### src/rtl/frame_scheduler_pkg.sv
// Shared definitions for the transmit frame scheduler and the sample generators it feeds.
// State encoding and default frame geometry live here so the generators agree with the scheduler.
package frame_scheduler_pkg;

    typedef enum logic [1:0] {
        ST_IDLE    = 2'd0,
        ST_PREAMB  = 2'd1,
        ST_PAYLOAD = 2'd2,
        ST_GAP     = 2'd3
    } fs_state_e;

    localparam int DEF_PREAMB_LEN = 320;
    localparam int DEF_SYM_LEN    = 80;
    localparam int DEF_GAP_LEN    = 16;
    localparam int DEF_CNT_W      = 10;
    localparam int DEF_SYM_W      = 8;

endpackage

### src/rtl/frame_scheduler.sv
// Frame sequencer: preamble, N OFDM symbols, optional inter-frame gap, repeat.
// Define FRAME_SCHED_GAP_EN to insert GAP_LEN idle cycles between frames; otherwise frames run back-to-back.
module frame_scheduler
    import frame_scheduler_pkg::*;
#(
    parameter int PREAMB_LEN = DEF_PREAMB_LEN,
    parameter int SYM_LEN    = DEF_SYM_LEN,
    parameter int GAP_LEN    = DEF_GAP_LEN,
    parameter int CNT_W      = DEF_CNT_W,
    parameter int SYM_W      = DEF_SYM_W
) (
    input  logic             clock,
    input  logic             reset,
    input  logic             enable,
    input  logic             ready_in,
    input  logic [SYM_W-1:0] n_sym_cfg,
    output logic             ready_out,
    output logic             control,
    output logic             sop_preamb,
    output logic             sop_sym,
    output logic             eop,
    output logic [SYM_W-1:0] sym_idx,
    output logic             busy
);

    localparam logic [CNT_W-1:0] PREAMB_LAST = CNT_W'(PREAMB_LEN - 1);
    localparam logic [CNT_W-1:0] SYM_LAST    = CNT_W'(SYM_LEN - 1);
`ifdef FRAME_SCHED_GAP_EN
    localparam logic [CNT_W-1:0] GAP_LAST    = CNT_W'(GAP_LEN - 1);
`endif

    fs_state_e        state_r, state_n;
    logic [CNT_W-1:0] cnt_r, cnt_n;
    logic [SYM_W-1:0] sym_idx_r, sym_idx_n;
    logic [SYM_W-1:0] nsym_r, nsym_n;
    logic             control_r;
    logic             beat_s, preamb_last_s, sym_last_s, frame_end_s;

    // Accepted-sample qualifier and last-sample-of-frame detection
    always_comb begin
        beat_s        = enable & ready_in & ((state_r == ST_PREAMB) | (state_r == ST_PAYLOAD));
        preamb_last_s = (cnt_r == PREAMB_LAST);
        sym_last_s    = (cnt_r == SYM_LAST);
        frame_end_s   = beat_s &
                        (((state_r == ST_PREAMB) & preamb_last_s & (nsym_r == {SYM_W{1'b0}})) |
                         ((state_r == ST_PAYLOAD) & sym_last_s & (sym_idx_r == nsym_r - SYM_W'(1))));
    end

    // Next-state and counter logic; a new frame always relatches the symbol count
    always_comb begin
        state_n   = state_r;
        cnt_n     = cnt_r;
        sym_idx_n = sym_idx_r;
        nsym_n    = nsym_r;
        case (state_r)
            ST_IDLE: begin
                if (enable) begin
                    state_n   = ST_PREAMB;
                    cnt_n     = {CNT_W{1'b0}};
                    sym_idx_n = {SYM_W{1'b0}};
                    nsym_n    = n_sym_cfg;
                end else begin
                    state_n   = ST_IDLE;
                end
            end
            ST_PREAMB, ST_PAYLOAD: begin
                if (frame_end_s) begin
`ifdef FRAME_SCHED_GAP_EN
                    state_n = ST_GAP;
                    cnt_n   = {CNT_W{1'b0}};
`else
                    if (enable) begin
                        state_n   = ST_PREAMB;
                        cnt_n     = {CNT_W{1'b0}};
                        sym_idx_n = {SYM_W{1'b0}};
                        nsym_n    = n_sym_cfg;
                    end else begin
                        state_n   = ST_IDLE;
                        cnt_n     = {CNT_W{1'b0}};
                    end
`endif
                end else if (beat_s) begin
                    if ((state_r == ST_PREAMB) && preamb_last_s) begin
                        state_n = ST_PAYLOAD;
                        cnt_n   = {CNT_W{1'b0}};
                    end else if ((state_r == ST_PAYLOAD) && sym_last_s) begin
                        cnt_n     = {CNT_W{1'b0}};
                        sym_idx_n = sym_idx_r + SYM_W'(1);
                    end else begin
                        cnt_n = cnt_r + CNT_W'(1);
                    end
                end else begin
                    cnt_n = cnt_r;
                end
            end
`ifdef FRAME_SCHED_GAP_EN
            ST_GAP: begin
                // The gap counts wall-clock cycles, so ready_in plays no part here
                if (enable) begin
                    if (cnt_r == GAP_LAST) begin
                        state_n   = ST_PREAMB;
                        cnt_n     = {CNT_W{1'b0}};
                        sym_idx_n = {SYM_W{1'b0}};
                        nsym_n    = n_sym_cfg;
                    end else begin
                        cnt_n = cnt_r + CNT_W'(1);
                    end
                end else begin
                    cnt_n = cnt_r;
                end
            end
`endif
            default: begin
                state_n   = ST_IDLE;
                cnt_n     = {CNT_W{1'b0}};
                sym_idx_n = {SYM_W{1'b0}};
                nsym_n    = {SYM_W{1'b0}};
            end
        endcase
    end

    // State and counter registers; control tracks the state being entered
    always_ff @(posedge clock or posedge reset) begin
        if (reset) begin
            state_r   <= ST_IDLE;
            cnt_r     <= {CNT_W{1'b0}};
            sym_idx_r <= {SYM_W{1'b0}};
            nsym_r    <= {SYM_W{1'b0}};
            control_r <= 1'b0;
        end else begin
            state_r   <= state_n;
            cnt_r     <= cnt_n;
            sym_idx_r <= sym_idx_n;
            nsym_r    <= nsym_n;
            control_r <= (state_n == ST_PREAMB);
        end
    end

    assign ready_out  = beat_s;
    assign sop_preamb = beat_s & (state_r == ST_PREAMB) & (cnt_r == {CNT_W{1'b0}});
    assign sop_sym    = beat_s & (state_r == ST_PAYLOAD) & (cnt_r == {CNT_W{1'b0}});
    assign eop        = frame_end_s;
    assign control    = control_r;
    assign sym_idx    = sym_idx_r;
    assign busy       = (state_r != ST_IDLE);

endmodule

### config.mk
export PLATFORM = asap7
export DESIGN_NAME = frame_scheduler
export DESIGN_NICKNAME = d
export VERILOG_FILES = /design/src/rtl/frame_scheduler_pkg.sv /design/src/rtl/frame_scheduler.sv
export SDC_FILE = /design/constraint.sdc
export NUM_CORES = 1
export LEC_CHECK = 0
export BUFFER_PORTS_ARGS = -buffer_cell BUFx2_ASAP7_75t_R
export CAP_MARGIN = 15
export CORE_AREA = 1 1 9.6 9.8
export CORNER = TC
export CTS_CLUSTER_DIAMETER = 8
export DETAILED_ROUTE_END_ITERATION = 10
export DIE_AREA = 0 0 10.6 10.8
export PLACE_DENSITY = 0.68
export SKIP_LAST_GASP = 1
export SYNTH_ARGS = -nofsm -noshare
export SYNTH_HDL_FRONTEND = slang
export SYNTH_SLANG_ARGS = --single-unit
### constraint.sdc
# times in ps, capacitances in fF
create_clock -name clock -period 360 [get_ports clock]
set_clock_uncertainty 5 [all_clocks]
set_input_delay 0 -clock clock [delete_from_list [all_inputs] [get_ports clock]]
set_output_delay 0 -clock clock [all_outputs]
set_load 1 [all_outputs]
==> metrics.txt, run 1 <==
synthesized instance count=213; DRC=0; initial DRC count=between 50 and 60; mean number of vias per cell=about 6.3; crit path from=cnt_r[0]; Fillers=between 300 and 400; RR Endpoint=nsym_r[4]; CTS buffer count=3; slowest stage cell on the critical path=DFFASRHQNx1; crit path to=eop; Core ar.=between 70 and 80 um^2; Hold Path Cell Cnt=4; cell area after layout=~40 um^2; Max Used Layer=M5; CTS tree=done; final setup margin=-35.1 ps; number of top-level pins=26; failing checks=negative setup slack; power per cell area=approximately 7400 nW/um^2; Leak=~39 nW; TritonRoute pass-1 iters=4; yosys warns=1; Inserted Diodes=0; Hold Fails Final Rpt=0; sequential power share=0.368; Worst-Skew Late Latency=approximately 54 ps; CP startpoint kind=register; post-route insts no fill=between 400 and 500; gr ovfl total=0; combinational power share=0.504; clock sink count=28; CP delay by family, top=simple AND/OR/NAND/NOR gates; Slew HR=0.242; unrepaired setup endpoints after global routing=true; critical path depth in cells=9; status=finished, violations left; Max clock buf depth=2; crit-path cells=OR4x1 > OR5x1 > BUFx3 > OR2x2 > OR4x1 > OR4x1 > NAND2x2 > BUFx6f > BUFx6f; Die Area=about 110 um^2; fin. max-slew vios=0; VDD IR-drop max=about 2.1 mV; part of the power in the clock network=0.129; share of cells above drive strength 1=0.494; Chip Width=between 10 and 15 um; crit path max fanout=2; final setup fails=17; Crit. End Element=output port; FMAX=~2500 MHz; sequential fraction of the synthesis area=0.367; WL per Instance=1.65 um; Worst R2R Setup Slack=-33 ps; clk root buf=BUFx2; area grow syn2layout=42.4%; slowest stage delay, CP=72 ps; number of routed nets with antenna violations=0; internal power=just under 0.0002 W; Setup CP Type=reg -> out; nets@finish=around 360; Clk pin slew, worst setup/hold paths=just over 50 ps; Switch Pwr=0.000112 W; wl on M2=around 250 um; Critical Path RT=between 300 and 400 ps; cell mode on critical path=OR4x1; H-tree depth=1; Worst Path Arrival=slightly below 400 ps; placed instance area=around 37 um^2; final WL=676 um; effective utilization at floorplan=0.392; I/O Buffers=25; RePlAce Congestion=0.551; Netlist cell types=28; WP buf/inv=3; die height=about 11 um; Row Count=32; pin slew with the least headroom to its limit=approximately 240 ps; DP Worst Slack=-16.2 ps; fin crit share=1.10; final hold slack=6.02 ps; Setup TNS=-404 ps; vias in the first global route=about 2,400; total track usage=0.0740; synthesized flop and latch total=28; Reg2Reg Launch Point=cnt_r[0]; first-pass GRT wire length=approximately 1100 um; Mapped Area=approximately 29 um^2; Detail Placement HPWL=about 500 um; Switching Fraction=0.365; reg2reg path depth=8; dpl cells=between 300 and 400; Hold Path Class=in -> reg; largest net degree at the start of global routing=29; M4 WL post-DR=roughly 49 um; M3 WL post-DR=approximately 360 um; Synth Area per Inst=about 0.14 um^2; Final min period=between 300 and 400 ps; total number of vias=2,586; max_cap viols=0
-- sequential cells by signal, summed over array words and instances (netlist names) --
name and count:
sym_idx 8, state_r 1, nsym_r 8, cnt_r 10, control 1
-- metrics by stage --
| step | total power [W] | util |
|---|---|---|
| after floorplan | 0.000211 | - |
| after global placement | 0.000260 | 0.507 |
| after detailed placement | 0.000262 | 0.507 |
| after CTS | 0.000306 | 0.551 |
| after global routing | 0.000316 | 0.558 |
| final | 0.000306 | 0.558 |
-- how the worst min path moves through the flow --
| stage | from | slack (ps) | endpoint |
|---|---|---|---|
| 2_1_floorplan | n_sym_cfg[2] | 10 | nsym_r[2] |
| 3_3_place_gp | n_sym_cfg[2] | 27 | nsym_r[2] |
| 3_5_place_dp | n_sym_cfg[7] | 27 | nsym_r[7] |
| 4_1_cts | enable | 4 | sym_idx[7] |
| 5_1_grt | enable | 6 | sym_idx[2] |
| 6_report | enable | 6 | sym_idx[7] |
-- metal layers --
| layer | vias to the layer above | GRT usage |
|---|---|---|
| M7 | - | 0 |
| M6 | 0 | 0 |
| M5 | 0 | 0.0211 |
| M4 | 22 | 0.0121 |
| M3 | 134 | 0.163 |
| M2 | 1419 | 0.162 |
| M1 | 1011 | - |
-- worst reg2reg max path, stage by stage (launching register included) --
cell and delay (ps):
DFFASRHQNx1 72, OR4x1 43, OR5x1 50, BUFx3 23, OR4x1 31, OR5x1 50
NAND2x2 27, OA21x2 40, OA222x2 40
-- Yosys cell counts, drive strengths merged --
cell type,instances,share of area
DFFASRHQN,28,0.37
INV,26,0.039
OA21,20,0.071
AND3,11,0.033
AO21,11,0.033
NAND2,11,0.037
OR3,10,0.030
BUF,9,0.025
OAI21,9,0.036
OR4,9,0.032
OA222,8,0.048
NOR2,7,0.021
OR2,7,0.021
XNOR2,7,0.039
AND2,6,0.018
AOI21,6,0.024
AND4,5,0.018
OAI22,5,0.025
OR5,4,0.016
AND5,3,0.012
OA211,3,0.012
XOR2,3,0.017
NAND3,2,0.011
AO32,1,0.0040
AOI211,1,0.0061
TIEHI,1,0.0015
-- cell families after synthesis --
kind of cell | count (synthesis) | share of synthesized area
xor gates and xnor gates | 10 | 0.0555
DFF | 28 | 0.367
buffers and inverters | 35 | 0.0646
and+or+nand+nor | 75 | 0.250
AOI/OAI and AO/OA | 64 | 0.260
other | 1 | 0.00151
-- area by class of cell --
| cell class | instances | area (um^2) | share of cell area |
|---|---|---|---|
| Clock buffer | 3 | 0.219 | 0.00532 |
| Multi-Input combinational cell | 149 | 16.4 | 0.400 |
| Inverter | 26 | 1.14 | 0.0277 |
| Tie cell | 28 | 1.22 | 0.0298 |
| Tap cell | 64 | 1.87 | 0.0454 |
| Clock inverter | 1 | 0.0729 | 0.00177 |
| Timing Repair Buffer | 111 | 9.54 | 0.232 |
| Sequential cell | 28 | 10.6 | 0.258 |
-- power groups by stage --
stage | Combinational, W | Sequential (W) | Clock, W
after floorplan | 0.0000876 | 0.000123 | 0
after detailed placement | 0.000147 | 0.000115 | 0
after global placement | 0.000145 | 0.000115 | 0
final | 0.000154 | 0.000112 | 0.0000394
after global routing | 0.000161 | 0.000114 | 0.0000421
after CTS | 0.000154 | 0.000112 | 0.0000399
-- cells in the final DEF (no fill, tap or decap), types with 8 or more instances in the layout --
cell type,n
AND3x1,11
AO21x1,11
BUFx2,55
BUFx3,51
DFFASRHQNx1,28
INVx1,26
NAND2x1,9
OA21x2,20
OA222x2,8
OAI21x1,9
OR3x1,10
OR4x1,9
TIEHIx1,28
-- repair_timing --
item / CTS / global route
gates resized for setup: 7 / 5
pin swaps: 12 / 11
endpoints found under the setup margin: 11 / 21
hold buffers: 28 / 0
setup buffers: 7 / 5
hold endpoints to repair: 50 / 0
(Power assumes the default switching activity.)
==> inputs of run 2 (changes only) <==
- clock period: 360 -> 340 ps (I/O delays scaled with it)
==> run 2 against run 1 <==
  * The flow still finishes with violations (negative setup slack)
  * Global-route usage barely moved
  * Power up 7.8%
  * Core utilization is 0.36 points higher
  * Die area did not move
  * Clock-buffer cell count unchanged
  * Critical path depth unchanged
  * Critical path type unchanged
  * Critical endpoint unchanged
  * Largest power group unchanged
==> metrics.txt, run 2 (same netlist as run 1, synthesis figures left out) <==
Clk pin slew, worst setup/hold paths=52 ps (+2 ps); commonest non-fill, non-tap cells in the layout=56 x BUFx3, 55 x BUFx2, 28 x DFFASRHQNx1, 28 x TIEHIx1, 26 x INVx1; RePlAce Congestion=0.569 (+3.3%); CTS tree=done; CP startpoint kind=register; number of routed nets with antenna violations=0 (unchanged); total track usage=0.0739 (-0.000127); clock sink count=28 (unchanged); final setup margin=-52.0 ps (-16.9 ps); mean number of vias per cell=6.25 (-0.92%); Setup TNS=-634 ps (-229 ps); Worst Path Arrival=387 ps (-3 ps); Core ar.=73.7 um^2 (unchanged); power per cell area=7970 nW/um^2 (+7.1%); clk root buf=BUFx2; Critical Path RT=335 ps (-20 ps); Top reg by flops=cnt_r; final core occ=0.561 (+0.00356); WL per Instance=1.60 um (-2.8%); total number of vias=2,581 (-0.19%); Inserted Diodes=0 (unchanged); pin slew with the least headroom to its limit=242 ps (-0.475 ps); Max clock buf depth=2 (unchanged); initial DRC count=30 (-46%); part of the power in the clock network=0.125 (-0.004); first-pass GRT wire length=1090 um (unchanged); CTS buffer count=3 (unchanged); max reg flops=10 (unchanged); Worst-Skew Late Latency=55 ps (about the same); Detail Placement HPWL=494 um (-0.92%); cell mode on critical path=OR4x1; Switching Fraction=0.361 (-0.00395); vias in the first global route=2,432 (-0.65%); reg2reg path depth=9 (+1); Top Usage Layer GRT=M3; crit path max fanout=2 (unchanged); Final min period=392 ps; Hold Path Class=in -> reg; most common cell after layout, fill and taps aside=BUFx3; final setup fails=19 (+2); M2 Track Usage GR=0.162 (unchanged); Hold Fails Final Rpt=0 (unchanged); Switch Pwr=0.000119 W (+6.6%); unrepaired setup endpoints after global routing=true; gr ovfl total=0 (unchanged); DRC=0 (unchanged); failing checks=negative setup slack; H-tree depth=1 (unchanged); slowest stage cell on the critical path=DFFASRHQNx1; Chip Width=10.6 um (unchanged); share of cells above drive strength 1=0.504 (+0.0101); fin crit share=1.15; crit-path cells=OR4x1 > OR5x1 > BUFx3 > OR2x2 > OR4x1 > OR4x1 > NAND2x2 > BUFx6f > BUFx6f; Leak=38.8 nW (-0.12%); Overall Power=0.000330 W (+7.8%); M3 Resource Use GR=0.164 (+0.00140); effective utilization at floorplan=0.392 (unchanged); max_cap viols=0 (unchanged); number of top-level pins=26 (unchanged); largest net degree at the start of global routing=29 (unchanged); TritonRoute pass-1 iters=4 (unchanged); GR Util M4=0.0168 (+0.00463); area grow syn2layout=43.3%; FMAX=2550 MHz; Die Area=114 um^2 (unchanged); sequential power share=0.363 (-0.005); Crit. End Element=output port; Hold Path Cell Cnt=4 (unchanged); Row Count=32 (unchanged); final hold slack=6.72 ps (+0.706 ps); VDD IR-drop max=2.16 mV (+0.79%); status=finished, violations left; internal power=0.000211 W (+8.5%); fin. max-slew vios=0 (unchanged); Setup CP Type=reg -> out; slowest stage delay, CP=70 ps (-2 ps); nets@finish=362 (+0.84%); final WL=662 um (-2.1%); die height=10.8 um (unchanged); Slew HR=0.244 (+0.00148); combinational power share=0.511 (+0.007); I/O Buffers=25 (unchanged)
==> run 2: cell types whose count changed in the layout (fill, tap and decap cells not counted), sizes merged <==
cell | previous run | this run
BUF | 114 | 117
==> run 2: path summary, 6_finish.rpt <==
path	end	from	slack [ps]
min reg2reg	sym_idx[0]	sym_idx[0]	63
max in group asynchronous	cnt_r[7]	reset	275
min in group asynchronous	sym_idx[5]	reset	11
max	eop	cnt_r[1]	-52
max reg2reg	nsym_r[4]	cnt_r[1]	-48
min	sym_idx[7]	enable	7
==> run 2: repair_timing <==
item                                   4_1_cts  5_1_grt
gates resized for setup                      5        6
setup buffers                                8        4
setup endpoints to repair                   20       21
endpoints found under the hold margin       45        0
pin swaps                                   12        6
hold buffers                                28        0
==> run 2: layout make-up <==
class                   instances  area, um^2
flip-flops and latches         28        10.6
clock inverters                 1      0.0729
multi-input cells             149        16.6
repair buffers                114        9.68
clock buffers                   3       0.219
inverters                      26        1.14
fillers                       392        32.3
tie cells                      28        1.22
well taps                      64        1.87
==> run 2: per-stage QoR <==
stage               std cells  setup slack (ps)  instance area [um^2]
finish                    413             -52.0                  41.4
global route              413             -64.0                  41.4
CTS                       409             -58.9                  40.7
detailed placement        372             -30.7                  37.7
global placement          372             -27.3                  37.7
floorplan                 240             -48.1                  30.1
==> run 2: per-layer routing <==
layer / wire length [um] / part of all wire / up-vias
M7: 0 / 0 / -
M6: 0 / 0 / 0
M5: 14 / 0.021 / 0
M4: 44 / 0.066 / 16
M3: 351 / 0.53 / 126
M2: 250 / 0.38 / 1422
M1: - / - / 1017
==> run 2: power groups by stage <==
stage	registers [W]	logic [W]	clock network (W)
5_1_grt	0.000121	0.000175	0.0000449
3_5_place_dp	0.000123	0.000159	0
4_1_cts	0.000119	0.000165	0.0000424
2_1_floorplan	0.000130	0.0000931	0
3_3_place_gp	0.000122	0.000158	0
6_report	0.000120	0.000169	0.0000413
==> run 2: worst max-delay path, delay by kind of cell (launching register included) <==
family                 cells  cell delay (ps)
DFF                        1               70
and+or+nand+nor            6              207
buffers and inverters      3               55
==> inputs of run 3 (changes only) <==
- CORE_AREA: 1 1 9.6 9.8 -> 1 1 9.2 9.4
- CTS_BUF_LIST: not set -> BUFx2_ASAP7_75t_R BUFx4_ASAP7_75t_R BUFx8_ASAP7_75t_R
- DIE_AREA: 0 0 10.6 10.8 -> 0 0 10.2 10.4
- PLACE_DENSITY: 0.68 -> 0.72
==> run 3 against run 2 <==
  * The run still ends with negative setup slack unresolved
  * Final cell count down 1.9%
  * Hold slack worse by 0.12 ps
  * Sequential cell count unchanged
  * Maximum frequency down 2.5%
  * First-iteration DRC count up 120%
  * Via count up 1.2%
  * Critical endpoint is now nsym_r[1]
  * Highest routed layer unchanged
  * Sequential share of layout area up 0.39 points
  * Combinational power down 4%
  * Die area down 7.3%
  * Critical path depth down 1
  * Setup slack worse by 10 ps
==> metrics.txt, run 3 (same netlist as run 1, synthesis figures left out) <==
Critical Path RT=374 ps (+38 ps); crit path max fanout=8 (+6); Chip Width=10.2 um (-3.8%); initial DRC count=65 (+120%); H-tree depth=1 (unchanged); area grow syn2layout=41.1%; failing checks=negative setup slack; Core ar.=66.0 um^2 (-10%); Setup CP Type=reg -> reg; fin crit share=1.18 (+0.0299); Hold Fails Final Rpt=0 (unchanged); number of top-level pins=26 (unchanged); sequential power share=0.359 (-0.004); unrepaired setup endpoints after global routing=true; Crit. End Element=register; nets@finish=358 (-1.1%); Die Area=106 um^2 (-7.3%); Switch Pwr=0.000116 W (-2.3%); slowest stage delay, CP=71 ps (about the same); final setup fails=20 (+1); Top reg by flops=cnt_r; combinational power share=0.492 (-0.019); VDD IR-drop max=2.36 mV (+9.5%); status=finished, violations left; total number of vias=2,611 (+1.2%); DRC=0 (unchanged); commonest non-fill, non-tap cells in the layout=55 x BUFx2, 51 x BUFx3, 28 x DFFASRHQNx1, 28 x TIEHIx1, 26 x INVx1; Leak=37.7 nW (-2.7%); mean number of vias per cell=6.45 (+3.2%); slowest stage cell on the critical path=DFFASRHQNx1; Hold Path Class=in -> reg; Detail Placement HPWL=481 um (-2.7%); final WL=648 um (-2.1%); CP startpoint kind=register; most common cell after layout, fill and taps aside=BUFx2; WP buf/inv=1 (-2); FMAX=2490 MHz (-2.5%); crit-path cells=OR4x1 > OR5x1 > BUFx3 > OR4x1 > OR5x1 > NAND2x2 > OA21x2 > OA222x2; placed instance area=37.5 um^2 (-0.39%); max_cap viols=0 (unchanged); Slew HR=0.269 (+0.0254); part of the power in the clock network=0.149 (+0.024); dpl cells=367 (-1.3%); Switching Fraction=0.350 (-0.0107); clk root buf=BUFx2; fin. max-slew vios=0 (unchanged); number of routed nets with antenna violations=0 (unchanged); I/O Buffers=25 (unchanged); total track usage=0.0776 (+0.00371); first-pass GRT wire length=1060 um (-2.6%); pin slew with the least headroom to its limit=234 ps (-8.12 ps); internal power=0.000216 W (+2.4%); Row Count=30 (-6.3%); CTS buffer count=3 (unchanged); share of cells above drive strength 1=0.493 (-0.0115); max reg flops=10 (unchanged); vias in the first global route=2,420 (-0.49%); TritonRoute pass-1 iters=5 (+1); clock sink count=28 (unchanged); Max clock buf depth=2 (unchanged); RePlAce Congestion=0.522 (-8.2%); cell area after layout=40.8 um^2 (-1.5%); power per cell area=8140 nW/um^2 (+2.2%); post-route insts no fill=405 (-1.9%); die height=10.4 um (-3.7%); gr ovfl total=0 (unchanged); Clk pin slew, worst setup/hold paths=49 ps (-3 ps); effective utilization at floorplan=0.437 (+0.0455); CP delay by family, top=simple AND/OR/NAND/NOR gates; largest net degree at the start of global routing=29 (unchanged); Overall Power=0.000332 W (+0.67%); WL per Instance=1.60 um (-0.18%); Inserted Diodes=0 (unchanged); Final min period=402 ps (+10.2 ps); final hold slack=6.60 ps (-0.123 ps); Worst Path Arrival=436 ps (+49 ps); Worst-Skew Late Latency=53 ps (about the same); CTS tree=done; final setup margin=-62.2 ps (-10.2 ps)
[run 3: changes by cell type in the layout (fill, tap and decap cells not counted), moves of 2 or more]
cell,before,now
NOR2x1,5,7
BUFx6f,5,7
NOR2x2,2,0
BUFx3,56,51
[run 3: cell type report]
cell class	instances	area (um^2)
fillers	338	25.3
multi-input cells	149	16.4
flip-flops and latches	28	10.6
repair buffers	110	9.27
well taps	60	1.75
tie cells	28	1.22
inverters	26	1.14
clock buffers	4	0.394
[run 3: worst paths after layout]
kind / slack, ps / endpoint / start / depth (start not counted)
hold reg to reg: 65 / sym_idx[3] / sym_idx[3] / 1
max in group asynchronous: 280 / sym_idx[6] / reset / 3
hold / removal: 7 / nsym_r[0] / enable / 4
setup / recovery: -62 / nsym_r[1] / cnt_r[0] / 8
min in group asynchronous: 9 / cnt_r[0] / reset / 3
setup reg to reg: -62 / nsym_r[1] / cnt_r[0] / 8
[run 3: through the flow]
step	setup WS, ps	setup TNS, ps	util
3_5_place_dp	-30.0	-319	0.568
2_1_floorplan	-48.1	-452	-
3_3_place_gp	-25.6	-269	0.568
6_report	-62.2	-860	0.617
4_1_cts	-55.9	-711	0.613
5_1_grt	-67.1	-980	0.617
[run 3: metal layers]
| layer | part of all wire | wire length (um) | up-vias | track usage |
|---|---|---|---|---|
| M1 | - | - | 1009 | - |
| M6 | 0 | 0 | 0 | 0 |
| M5 | 0.031 | 20 | 0 | 0.0223 |
| M2 | 0.36 | 234 | 1432 | 0.169 |
| M4 | 0.088 | 57 | 23 | 0.0157 |
| M7 | 0 | 0 | - | 0 |
| M3 | 0.52 | 336 | 147 | 0.168 |
[run 3: repair_timing]
item	in CTS	in global routing
hold buffers	28	0
endpoints found under the hold margin	50	0
pin swaps	8	4
gates resized for setup	4	3
endpoints found under the setup margin	19	21
setup buffers	6	3
[run 3: power by group through the flow]
stage | logic [W] | clock network [W] | registers [W]
floorplan | 0.0000931 | 0 | 0.000130
global placement | 0.000153 | 0 | 0.000122
global route | 0.000170 | 0.0000514 | 0.000121
detailed placement | 0.000154 | 0 | 0.000122
finish | 0.000163 | 0.0000494 | 0.000119
CTS | 0.000162 | 0.0000490 | 0.000119
[run 3: tightest hold or removal path, cell delays in order]
cell and delay [ps]:
BUFx2 13, BUFx2 22, OAI21x1 20, OA222x2 32
